==> config.mk <==
export PLATFORM = asap7
export DESIGN_NAME = nn_ctrl
export DESIGN_NICKNAME = d
export VERILOG_FILES = /design/src/rtl/nn_ctrl_pkg.sv /design/src/rtl/nn_cfg_regs.sv /design/src/rtl/nn_ctrl.sv
export SDC_FILE = /design/constraint.sdc
export NUM_CORES = 1
export LEC_CHECK = 0
export ABC_AREA = 0
export BUFFER_PORTS_ARGS = -buffer_cell BUFx2_ASAP7_75t_R
export CELL_PAD_IN_SITES_DETAIL_PLACEMENT = 1
export CELL_PAD_IN_SITES_GLOBAL_PLACEMENT = 1
export CORE_MARGIN = 1.2
export CORE_UTILIZATION = 43
export CORNER = TC
export DETAILED_ROUTE_END_ITERATION = 16
export GPL_ROUTABILITY_DRIVEN = 0
export PLACE_DENSITY = 0.88
export SETUP_SLACK_MARGIN = 30.0
export SYNTH_ARGS = -nofsm -noshare
export SYNTH_HDL_FRONTEND = slang
export SYNTH_SLANG_ARGS = --single-unit
==> constraint.sdc <==
# times in ps, capacitances in fF
create_clock -name clk -period 360 [get_ports clk]
set_input_delay 72 -clock clk [delete_from_list [all_inputs] [get_ports clk]]
set_output_delay 72 -clock clk [all_outputs]
set_load 1 [all_outputs]
==> src/rtl/nn_ctrl_pkg.sv <==
// ============================================================================
// nn_ctrl_pkg : shared FSM encoding and config-register map for nn_ctrl
// Revision    : 1.0
// ============================================================================
`default_nettype none

package nn_ctrl_pkg;

  typedef enum logic [1:0] {
    ST_IDLE = 2'd0,
    ST_WAIT = 2'd1,
    ST_DONE = 2'd2
  } nn_state_e;

  localparam int unsigned NUM_CFG = 9;

  localparam logic [3:0] CFG_W11 = 4'd0;
  localparam logic [3:0] CFG_W12 = 4'd1;
  localparam logic [3:0] CFG_W21 = 4'd2;
  localparam logic [3:0] CFG_W22 = 4'd3;
  localparam logic [3:0] CFG_B1  = 4'd4;
  localparam logic [3:0] CFG_B2  = 4'd5;
  localparam logic [3:0] CFG_W31 = 4'd6;
  localparam logic [3:0] CFG_W32 = 4'd7;
  localparam logic [3:0] CFG_B3  = 4'd8;

  function automatic logic cfg_addr_valid(input logic [3:0] addr);
    return (addr <= CFG_B3);
  endfunction

endpackage

`default_nettype wire

==> src/rtl/nn_cfg_regs.sv <==
// ============================================================================
// nn_cfg_regs : weight/bias register file with idle-only write acceptance
// Revision    : 1.0
// ============================================================================
`default_nettype none

module nn_cfg_regs
  import nn_ctrl_pkg::*;
#(
  parameter int W = 32
) (
  input  logic                 clk,
  input  logic                 rst_l,
  input  logic                 wr_allow,
  input  logic                 cfg_we,
  input  logic [3:0]           cfg_addr,
  input  logic [W-1:0]         cfg_wdata,
  output logic                 cfg_err,
  output logic [NUM_CFG*W-1:0] weights
);

  logic [W-1:0] w_q [NUM_CFG];
  logic [W-1:0] w_d [NUM_CFG];
  logic         cfg_err_q;
  logic         cfg_err_d;

  // Out-of-range addresses while idle are dropped without raising an error.
  always_comb begin
    w_d       = w_q;
    cfg_err_d = cfg_we && !wr_allow;
    if (cfg_we && wr_allow && cfg_addr_valid(cfg_addr)) begin
      for (int i = 0; i < int'(NUM_CFG); i++) begin
        if (cfg_addr == 4'(i)) begin
          w_d[i] = cfg_wdata;
        end
      end
    end
  end

  always_ff @(posedge clk or negedge rst_l) begin
    if (!rst_l) begin
      for (int i = 0; i < int'(NUM_CFG); i++) begin
        w_q[i] <= '0;
      end
      cfg_err_q <= 1'b0;
    end else begin
      w_q       <= w_d;
      cfg_err_q <= cfg_err_d;
    end
  end

  for (genvar gi = 0; gi < int'(NUM_CFG); gi++) begin : g_pack
    assign weights[gi*W +: W] = w_q[gi];
  end

  assign cfg_err = cfg_err_q;

endmodule

`default_nettype wire

==> src/rtl/nn_ctrl.sv <==
// ============================================================================
// nn_ctrl : request/settle/result sequencer for a small FP network datapath
//           Optional NN_CTRL_PERF_EN adds a 16-bit completion counter.
// Revision: 1.0
// ============================================================================
`default_nettype none

module nn_ctrl
  import nn_ctrl_pkg::*;
#(
  parameter int exp_width     = 8,
  parameter int mant_width    = 24,
  parameter int SETTLE_CYCLES = 4
) (
  input  logic                                clk,
  input  logic                                rst_l,
  input  logic                                cfg_we,
  input  logic [3:0]                          cfg_addr,
  input  logic [exp_width+mant_width-1:0]     cfg_wdata,
  output logic                                cfg_err,
  input  logic                                in_valid,
  output logic                                in_ready,
  input  logic [exp_width+mant_width-1:0]     in_a,
  input  logic [exp_width+mant_width-1:0]     in_b,
  output logic                                out_valid,
  input  logic                                out_ready,
  output logic [exp_width+mant_width-1:0]     out_data,
  output logic [4:0]                          out_exc,
  output logic [exp_width+mant_width-1:0]     nn_a,
  output logic [exp_width+mant_width-1:0]     nn_b,
  output logic [9*(exp_width+mant_width)-1:0] nn_w,
  input  logic [exp_width+mant_width-1:0]     nn_result,
  input  logic [4:0]                          nn_exc,
  output logic                                busy
`ifdef NN_CTRL_PERF_EN
  ,
  output logic [15:0]                         perf_count
`endif
);

  localparam int         W        = exp_width + mant_width;
  localparam logic [7:0] CNT_LOAD = 8'(SETTLE_CYCLES - 1);

  nn_state_e    state_q, state_d;
  logic [7:0]   cnt_q, cnt_d;
  logic [4:0]   acc_q, acc_d;
  logic [4:0]   out_exc_q, out_exc_d;
  logic [W-1:0] nn_a_q, nn_a_d;
  logic [W-1:0] nn_b_q, nn_b_d;
  logic [W-1:0] out_data_q, out_data_d;

  nn_cfg_regs #(
    .W (W)
  ) u_cfg_regs (
    .clk       (clk),
    .rst_l     (rst_l),
    .wr_allow  (state_q == ST_IDLE),
    .cfg_we    (cfg_we),
    .cfg_addr  (cfg_addr),
    .cfg_wdata (cfg_wdata),
    .cfg_err   (cfg_err),
    .weights   (nn_w)
  );

  always_ff @(posedge clk or negedge rst_l) begin
    if (!rst_l) begin
      state_q <= ST_IDLE;
    end else begin
      state_q <= state_d;
    end
  end

  always_comb begin
    state_d = state_q;
    case (state_q)
      ST_IDLE: if (in_valid)      state_d = ST_WAIT;
      ST_WAIT: if (cnt_q == 8'd0) state_d = ST_DONE;
      ST_DONE: if (out_ready)     state_d = ST_IDLE;
      default:                    state_d = ST_IDLE;
    endcase
  end

  always_comb begin
    in_ready  = (state_q == ST_IDLE);
    busy      = (state_q != ST_IDLE);
    out_valid = (state_q == ST_DONE);
  end

  // Operands are only loaded on acceptance, so they stay frozen until IDLE.
  always_comb begin
    cnt_d      = cnt_q;
    acc_d      = acc_q;
    nn_a_d     = nn_a_q;
    nn_b_d     = nn_b_q;
    out_data_d = out_data_q;
    out_exc_d  = out_exc_q;
    case (state_q)
      ST_IDLE: begin
        if (in_valid) begin
          nn_a_d = in_a;
          nn_b_d = in_b;
          cnt_d  = CNT_LOAD;
          acc_d  = 5'd0;
        end
      end
      ST_WAIT: begin
        acc_d = acc_q | nn_exc;
        if (cnt_q == 8'd0) begin
          out_data_d = nn_result;
          out_exc_d  = acc_q | nn_exc;
        end else begin
          cnt_d = cnt_q - 8'd1;
        end
      end
      default: ;
    endcase
  end

  always_ff @(posedge clk or negedge rst_l) begin
    if (!rst_l) begin
      cnt_q      <= 8'd0;
      acc_q      <= 5'd0;
      nn_a_q     <= '0;
      nn_b_q     <= '0;
      out_data_q <= '0;
      out_exc_q  <= 5'd0;
    end else begin
      cnt_q      <= cnt_d;
      acc_q      <= acc_d;
      nn_a_q     <= nn_a_d;
      nn_b_q     <= nn_b_d;
      out_data_q <= out_data_d;
      out_exc_q  <= out_exc_d;
    end
  end

  assign nn_a     = nn_a_q;
  assign nn_b     = nn_b_q;
  assign out_data = out_data_q;
  assign out_exc  = out_exc_q;

`ifdef NN_CTRL_PERF_EN
  logic [15:0] perf_q, perf_d;

  always_comb begin
    perf_d = perf_q;
    if (out_valid && out_ready) begin
      perf_d = perf_q + 16'd1;
    end
  end

  always_ff @(posedge clk or negedge rst_l) begin
    if (!rst_l) begin
      perf_q <= 16'd0;
    end else begin
      perf_q <= perf_d;
    end
  end

  assign perf_count = perf_q;
`endif

endmodule

`default_nettype wire
After elaboration in Yosys (flattened, before gate mapping)
Index checks and enable logic that the tools add are counted.

Logic and storage cells: 66. Bits in read-only memories: 0. Output and inout port bits: 393. Input port bits: 142. Bits in registers: 405. RAM bits: 0. Memories kept: 0. Latch bits: 0.

Reduce and logical (&&, ||, !) cells: 23. $mul: 0. Multiplexer cells: 9. Order comparisons: 1. Divide/modulo/power cells: 0. Add/sub/neg operators: 1. Shift operators: 0. Bitwise logic cells: 1. Eq/ne operators: 14.

Operators with widths (number): $reduce_and 2->1 (12); $eq 4x3->1 const B (4); $mux 8 (2); $pmux 8 s2 (1); $pmux 5 s2 (1); $eq 4x2->1 const B (2); $logic_not 8->1 (1); $sub 8x1->8 const B (1); $mux 2 (3); $ne 2x2->1 const B (3); $pmux 2 s3 (1); $reduce_and 3->1 (2); $mux 5 (1); $or 5x5->5 (1); $eq 4x1->1 const B (1); $eq 4x4->1 const B (1); $le 4x4->1 const B (1); $logic_not 4->1 (1); $reduce_bool 2->1 (2); $logic_and 1x1->1 (3); $eq 2x1->1 const B (1); $eq 2x2->1 const B (1); $logic_not 2->1 (1); $ne 2x1->1 const B (1); $logic_not 1->1 (1).

Depth between registers and ports, before layout
Gate-level depths: netlist of the first run.

Depth after elaboration: 4. Gate-level depth with buffers: 7. Depth with buffers taken out: 4.

Modules after synthesis
A second synthesis of the first run with hierarchy kept.

Cells, all modules: 1776. Area total of the unflattened synthesis: 264.700 um2.

By module, submodules not included: nn_cfg_regs (cells each 1268, times used 1, sequential area each 109.554 um2, area an instance 190.429 um2); nn_ctrl (cells each 508, times used 1, sequential area each 43.973 um2, area an instance 74.271 um2).

Least setup slack after synthesis of the first run
No wires, ideal clock.

Path kind: register to register. From: reg cnt_q[2]. To: reg out_data_q[16] (netlist: out_data[16]). Required time: 341.2 ps. Buffers on the path: 2. Stages on the path, launching flop included: 7. Library setup time: 18.8 ps. Data arrival time: 247.3 ps. Slack: 93.9 ps. Cells stage by stage: DFFASRHQNx1 > AND5x2 > AND4x2 > BUFx6f > BUFx12f > AND2x4 > AO21x2.

Longest elaborated chain between the ends: 2.

RTL lines: from (decl) (line nn_ctrl.sv:45) `logic [7:0] cnt_q, cnt_d;`; from (signal assigned) (line nn_ctrl.sv:128) `cnt_q <= cnt_d;`; $logic_not 8->1 (line nn_ctrl.sv:108) `if (cnt_q == 8'd0) begin`; $reduce_and 2->1 (no source line); to (signal assigned) (line nn_ctrl.sv:132) `out_data_q <= out_data_d;`; to (decl) (line nn_ctrl.sv:50) `logic [W-1:0] out_data_q, out_data_d;`.

No other way between the ends. A chain may end at the register's enable or synchronous reset.

Final worst setup path of the first run
From: reg state_q[1]. To: reg u_cfg_regs.w_q, in the netlist u_cfg_regs.weights[100].

Longest elaborated chain between the ends: 4.

RTL lines: from (decl) (line nn_ctrl.sv:44) `nn_state_e state_q, state_d;`; from (signal assigned) (line nn_ctrl.sv:69) `state_q <= state_d;`; $logic_not 2->1 (line nn_ctrl.sv:57) `.wr_allow (state_q == ST_IDLE),`; $logic_and 1x1->1 (2 in a row) (line nn_cfg_regs.sv:31) `if (cfg_we && wr_allow && cfg_addr_valid(cfg_addr)) begin`; $reduce_and 2->1 (no source line); to (signal assigned) (line nn_cfg_regs.sv:47) `w_q <= w_d;`; to (decl) (line nn_cfg_regs.sv:22) `logic [W-1:0] w_q [NUM_CFG];`.

No other way between the ends.

==> summary.txt, run 1 <==
Run status
  • Status: finished with violations
  • Failing checks: setup timing

Die
  • Row count: 91
  • Starting density of the core: 43.72%
  • Ports: 535
  • Die X: 27.34 um
  • Full die area: 747.4 um^2
  • Core Area: 611.6 um^2
  • Die H: 27.34 um

Logic synthesis
  • Xor/xnor share of the synthesized area: 0%
  • Average cell area after synthesis: 0.1510 um^2
  • Largest family of logic cells by synthesized area: compound AO/OA/AOI/OAI gates
  • Post-Syn Area: 267.4 um^2
  • Post-synthesis sequential area ratio: 57.41%
  • Post-Syn Instances: 1,771
  • Ys Warns: 1
  • Adder-cell share of the synthesized area: 0%
  • Top_reg_cell synth: DFFASRHQNx1
  • Compound-Gate Fraction of Synth Area: 14.97%
  • Flops & latches, synth: 405
  • Simple-gate portion of the synthesized area: 14.87%
  • Post-synthesis cell type count: 30
  • Asr flop ratio synth: 100.0%

Detailed routing
  • 1st-pass router iterations: 4
  • Vias: 19,651
  • Routed WL per cell: 2.686 um
  • Initial DRC count: 537
  • Vias/cell: 6.730
  • Final WL: 7.844 mm
  • DRC errors left: 0
  • Post-route ant nets: 0

Finish
  • Share of cells above drive strength 1: 33.75%
  • Highest-count cells in the layout ignoring fill and taps: BUFx2 (605), INVx1 (408), DFFASRHQNx1 (405), TIEHIx1 (405), AO21x1 (207)
  • Area occupied by registers: 153.5 um^2
  • Area Growth Syn to Fin: 24.41%
  • Multi-input logic area: 80.03 um^2
  • Number of fill cells: 4,246
  • Inserted Diodes: 0
  • Layout Nets: 2,866
  • Final Non-Filler Cells: 2,920
  • Most common cell after layout, fill and taps aside: BUFx2

STA
  • Final hold viol count: 0
  • Slew Viols, Final: 0
  • Unrepaired setup endpoints after global routing: true
  • Final setup viols: 12
  • Tightest Pin Transition: 285.3 ps
  • Fmax: 2705 MHz
  • Minimum clock period: 369.7 ps
  • Final Skew: 12.36 ps
  • Final worst path period share: 102.7%
  • Relative max-transition margin: 10.84%
  • WHS: 7.034 ps
  • Slack of the critical path: -9.701 ps
  • Setup tns final: -49.25 ps

Worst setup path
  • Worst EP required: 433 ps
  • Register-to-register setup slack: -10 ps
  • Reg-to-reg critical path endpoint: u_cfg_regs.weights[100]$_DFFE_PN0P_
  • Crit-path max cell delay: 65 ps
  • CP Class: flip-flop to flip-flop
  • Critical Path End Type: flip-flop
  • Arrival time worst endpoint: 443 ps
  • Worst Setup Start Kind: flip-flop
  • R2R cell count: 6
  • Worst-path fanout max: 64
  • Crit path cell chain: BUFx3, NAND3x2, OR5x1, BUFx6f, NAND2x1, OA21x2
  • CP max-delay cell: DFFASRHQNx1
  • Critical R2R Launch: state_q[1]$_DFFE_PN0P_

Power and ir drop
  • Comb power frac: 41.7%
  • VDD IR max: 5384 uV
  • Switching share of power: 34.14%
  • Seq pwr share: 43.7%
  • P_int: 4.245 mW
  • P_leak: 233.9 nW
  • Total power: 6.446 mW
  • PwrDens: 19,370 nW/um^2
  • Psw: 2.200 mW
  • Clock network power share: 14.6%

Min path
  • Worst hold path type: primary input to asynchronous set/reset pin

Job
  • Max-Cap Viols: 0

Clock network
  • CTS Buf Count: 22
  • Clock Path Buffers: 3
  • CTS clk-pin slew, worst paths: 20 ps
  • Clk Latency, worst-skew pair: 97 ps
  • Clock tree root buffer cell: BUFx8
  • H-tree levels: 1
  • Clk sink count: 405
  • CTS tree: built

Placed design
  • Placed cell count: 2,811
  • Post-DP HPWL: 5.477 mm
  • Setup slack at placement: 53.38 ps
  • PortBufs: 534

Global route
  • Gr usage total: 12.25%
  • Global-route wire length before repair: 11.52 mm
  • Largest net degree at the start of global routing: 96
  • Vias in the first global route: 18,858
  • GR Overflow Total: 0
[flip-flops by register name (all words and copies together) (netlist names)]
signal              cells
u_cfg_regs.weights    288
nn_a                   32
nn_b                   32
out_data               32
cnt_q                   8
acc_q                   5
out_exc                 5
state_q                 2
u_cfg_regs.cfg_err      1
[logic make-up (layout without fill, tap and decap cells)]
group / Yosys count / after routing
flip-flops: 405 / 405
other: 1 / 405
buffers and inverters: 528 / 1091
AND/OR/NAND/NOR: 422 / 422
AO/OA/AOI/OAI: 415 / 415
[worst max-delay path by stage]
stage / slack (ps) / from / endpoint
final: -10 / state_q[1]$_DFFE_PN0P_ / u_cfg_regs.weights[100]$_DFFE_PN0P_
after global routing: -6 / state_q[1]$_DFFE_PN0P_ / u_cfg_regs.weights[100]$_DFFE_PN0P_
after CTS: 15 / state_q[1]$_DFFE_PN0P_ / out_valid
after detailed placement: 53 / cfg_we / u_cfg_regs.weights[53]$_DFFE_PN0P_
after global placement: 53 / cfg_we / u_cfg_regs.weights[115]$_DFFE_PN0P_
after floorplan: 94 / cnt_q[2]$_DFFE_PN0P_ / out_data[16]$_DFFE_PN0P_
[Yosys cell counts, drive strengths merged, types with 6 or more instances]
library cell,count,area share (%)
DFFASRHQN,405,57
AO21,227,7.5
NOR2,193,6.3
BUF,119,6.0
INV,409,6.7
OA21,168,6.4
AND2,39,1.7
OAI22,6,0.33
AOI21,6,0.26
AND3,10,0.37
NAND2,162,5.3
[what timing repair did]
item / CTS / global route
setup endpoints to repair: 3 / 25
endpoints found under the hold margin: 111 / 4
hold buffers: 66 / 2
setup buffers: 2 / 1
resized for setup: 0 / 7
[per-stage QoR]
stage | utilization [%] | area, um^2
4_1_cts | 54.31 | 332.2
3_5_place_dp | 52.08 | 318.5
2_1_floorplan | - | 285.1
5_1_grt | 54.40 | 332.7
3_3_place_gp | 52.08 | 318.5
6_report | 54.40 | 332.7
[critical path: cells and delay by family (launching register included)]
family / cells / cell delay (ps)
AOI/OAI and AO/OA: 1 / 28
DFF: 1 / 65
buffers and inverters: 2 / 57
and+or+nand+nor: 3 / 108
[area by class of cell]
cell class / count / area share (%)
timing repair buffer: 644 / 14.90
multi-input combinational: 837 / 24.05
inverter: 409 / 5.386
sequential: 405 / 46.14
tap: 182 / 1.595
clock buffer: 32 / 2.454
clock inverter: 6 / 0.1402
tie: 405 / 5.324
[power groups by stage]
stage / Clock (mW) / Combinational, mW / Sequential, mW
after floorplan: 0 / 1.68 / 2.74
after global placement: 0 / 2.58 / 2.81
after detailed placement: 0 / 2.64 / 2.82
after CTS: 0.943 / 2.67 / 2.80
after global routing: 0.980 / 2.83 / 2.85
final: 0.939 / 2.69 / 2.82
[metal layers]
layer	up-vias	global-route usage (%)	routed length [um]
M1	6772	-	-
M5	2	2.878	347
M7	-	0	0
M3	1649	25.39	3820
M4	328	5.354	1150
M6	0	0	0
M2	10900	26.54	2525
Power figures use the tool's default switching activity.
==> run 2, diff against run 1 <==
--- a/config.mk
+++ b/config.mk
@@ -15,7 +15,6 @@
 export DETAILED_ROUTE_END_ITERATION = 16
 export GPL_ROUTABILITY_DRIVEN = 0
 export PLACE_DENSITY = 0.88
-export SETUP_SLACK_MARGIN = 30.0
 export SYNTH_ARGS = -nofsm -noshare
 export SYNTH_HDL_FRONTEND = slang
 export SYNTH_SLANG_ARGS = --single-unit
==> run 2 against run 1 <==
Effect of this change: the run now ends clean; fmax rose by 4.9%; cell count did not move; cell area is essentially flat; sequential power about the same; clock power hardly changed; clock skew rose by 2.1 ps; sequential cell count did not move; critical path type is now flip-flop to output pin; largest cell class unchanged.
==> summary.txt, run 2 (same netlist as run 1, synthesis figures left out) <==
Detailed routing
  • Vias/cell: 6.765 (+0.53%)
  • Initial DRC count: 536 (-0.19%)
  • Routed WL per cell: 2.693 um (+0.25%)
  • Post-route ant nets: 0 (unchanged)
  • Vias: 19,755 (+0.53%)
  • Final WL: 7.864 mm (+0.25%)
  • 1st-pass router iterations: 4 (unchanged)
  • DRC errors left: 0 (unchanged)

Die
  • Core Area: 611.6 um^2 (unchanged)
  • Die X: 27.34 um (unchanged)
  • Die H: 27.34 um (unchanged)
  • Full die area: 747.4 um^2 (unchanged)
  • Ports: 535 (unchanged)
  • Row count: 91 (unchanged)
  • Starting density of the core: 43.72% (unchanged)

Worst setup path
  • Register-to-register setup slack: 34 ps (+44 ps)
  • Worst-path fanout max: 9 (-86%)
  • Worst Setup EP: in_ready
  • Reg-to-reg critical path endpoint: u_cfg_regs.weights[114]$_DFFE_PN0P_
  • Arrival time worst endpoint: 280 ps (-162 ps)
  • Worst EP required: 288 ps (-145 ps)
  • CP startpoint: state_q[0]$_DFFE_PN0P_
  • R2R cell count: 6 (unchanged)
  • Worst Setup Start Kind: flip-flop
  • CP Class: flip-flop to output pin
  • Critical Path End Type: output pin
  • Critical R2R Launch: state_q[1]$_DFFE_PN0P_

Finish
  • Area Growth Syn to Fin: 24.35% (about the same)
  • Final Non-Filler Cells: 2,920 (unchanged)
  • Inserted Diodes: 0 (unchanged)
  • Layout Nets: 2,866 (unchanged)
  • Flip-flop count of the largest register after layout: 288 (unchanged)
  • Share of cells above drive strength 1: 33.64% (-0.11 points)
  • Highest-count cells in the layout ignoring fill and taps: BUFx2 (605), INVx1 (408), DFFASRHQNx1 (405), TIEHIx1 (405), AO21x1 (207)
  • Number of fill cells: 4,252 (+0.14%)
  • Most common cell after layout, fill and taps aside: BUFx2

Clock network
  • H-tree levels: 1 (unchanged)
  • Clk sink count: 405 (unchanged)
  • CTS Buf Count: 22 (unchanged)
  • Clock Path Buffers: 3 (unchanged)
  • Clk Latency, worst-skew pair: 99 ps (+2 ps)
  • CTS tree: built
  • CTS clk-pin slew, worst paths: 25 ps (+5 ps)
  • Clock tree root buffer cell: BUFx8

STA
  • Slack of the critical path: 7.559 ps (+17.26 ps)
  • Final Skew: 14.46 ps (+2.094 ps)
  • Slew Viols, Final: 0 (unchanged)
  • Final setup viols: 0 (-12)
  • Relative max-transition margin: 38.83% (+28 points)
  • Fmax: 2837 MHz (+4.9%)
  • Tightest Pin Transition: 195.8 ps (-89.54 ps)
  • Final hold viol count: 0 (unchanged)
  • Minimum clock period: 352.4 ps (-17.26 ps)
  • Unrepaired setup endpoints after global routing: false
  • Final worst path period share: 97.90% (-4.8 points)
  • Setup tns final: 0 ps (+49.25 ps)

Min path
  • Worst hold path type: primary input to flip-flop
  • Hold path depth: 3

Power and ir drop
  • P_leak: 233.7 nW (about the same)
  • PwrDens: 19,360 nW/um^2 (about the same)
  • VDD IR max: 5384 uV (about the same)

Job
  • Max-Cap Viols: 0 (unchanged)

Run status
  • Status: completed

Placed design
  • Setup slack at placement: 53.38 ps (unchanged)
  • Post-DP HPWL: 5.477 mm (unchanged)
  • Placed cell count: 2,811 (unchanged)
  • PortBufs: 534 (unchanged)

Global route
  • GR Overflow Total: 0 (unchanged)
  • Global-route wire length before repair: 11.57 mm (+0.41%)
  • Vias in the first global route: 18,897 (+0.21%)
  • Gr usage total: 12.30% (+0.052 points)
  • Largest net degree at the start of global routing: 96 (unchanged)
-- run 2: cell count changes in the layout (fill, tap and decap cells not counted) --
cell,previous run,this run
INVx2,0,1
BUFx12,0,1
BUFx6f,23,21
NAND2x2,4,1
BUFx3,16,17
NAND2x1,158,161
INVx3,5,4
-- run 2: final cells by class --
class                   instances  area [um^2]  area share [%]
flip-flops and latches        405        153.5           46.17
multi-input cells             837        79.85           24.01
repair buffers                644        49.62           14.92
inverters                     409        17.90           5.384
tie cells                     405        17.71           5.327
clock buffers                  32        8.165           2.455
well taps                     182        5.307           1.596
clock inverters                 6       0.4666          0.1403
-- run 2: worst min path at each step --
stage	start	to	slack, ps
6_report	in_b[5]	nn_b[5]$_DFFE_PN0P_	8
5_1_grt	in_b[5]	nn_b[5]$_DFFE_PN0P_	3
4_1_cts	cfg_we	u_cfg_regs.cfg_err$_DFF_PN0_	4
3_5_place_dp	out_exc[0]$_DFFE_PN0P_	out_exc[0]$_DFFE_PN0P_	59
3_3_place_gp	out_exc[2]$_DFFE_PN0P_	out_exc[2]$_DFFE_PN0P_	58
2_1_floorplan	rst_l	acc_q[0]$_DFFE_PN0P_	51
-- run 2: metrics by stage --
| stage | instance area [um^2] | utilization [%] | total power [mW] | hold WS (ps) |
|---|---|---|---|---|
| 2_1_floorplan | 285.1 | - | 4.428 | 50.84 |
| 3_3_place_gp | 318.5 | 52.08 | 5.388 | 57.87 |
| 3_5_place_dp | 318.5 | 52.08 | 5.461 | 58.92 |
| 4_1_cts | 332.1 | 54.29 | 6.409 | 3.806 |
| 5_1_grt | 332.6 | 54.37 | 6.657 | 3.496 |
| 6_report | 332.6 | 54.37 | 6.439 | 7.593 |
-- run 2: where the power goes --
group / internal [mW] / total [mW] / switching (mW) / leakage (nW)
combinational: 1.46 / 2.69 / 1.23 / 145
clock: 0.477 / 0.938 / 0.461 / 13.1
sequential: 2.31 / 2.82 / 0.507 / 75.9
total: 4.24 / 6.44 / 2.20 / 234
-- run 2: metal layers --
| metal | global-route usage [%] | part of all wire, % | routed length [um] |
|---|---|---|---|
| M4 | 5.292 | 14 | 1139 |
| M2 | 26.61 | 32 | 2544 |
| M7 | 0 | 0 | 0 |
| M3 | 25.67 | 49 | 3837 |
| M5 | 2.781 | 4.3 | 341 |
| M6 | 0 | 0 | 0 |
-- run 2: what timing repair did --
action	in CTS	in global routing
setup buffers	1	2
pin swaps	0	1
gates resized for setup	0	5
hold buffers	66	2
endpoints found under the hold margin	111	4
endpoints found under the setup margin	1	8
-- run 2: critical path, cell delays in order, from the launching register on --
cell	delay, ps
DFFASRHQNx1	64
BUFx3	25
BUFx3	28
NAND2x1	30
INVx1	15
BUFx2	22
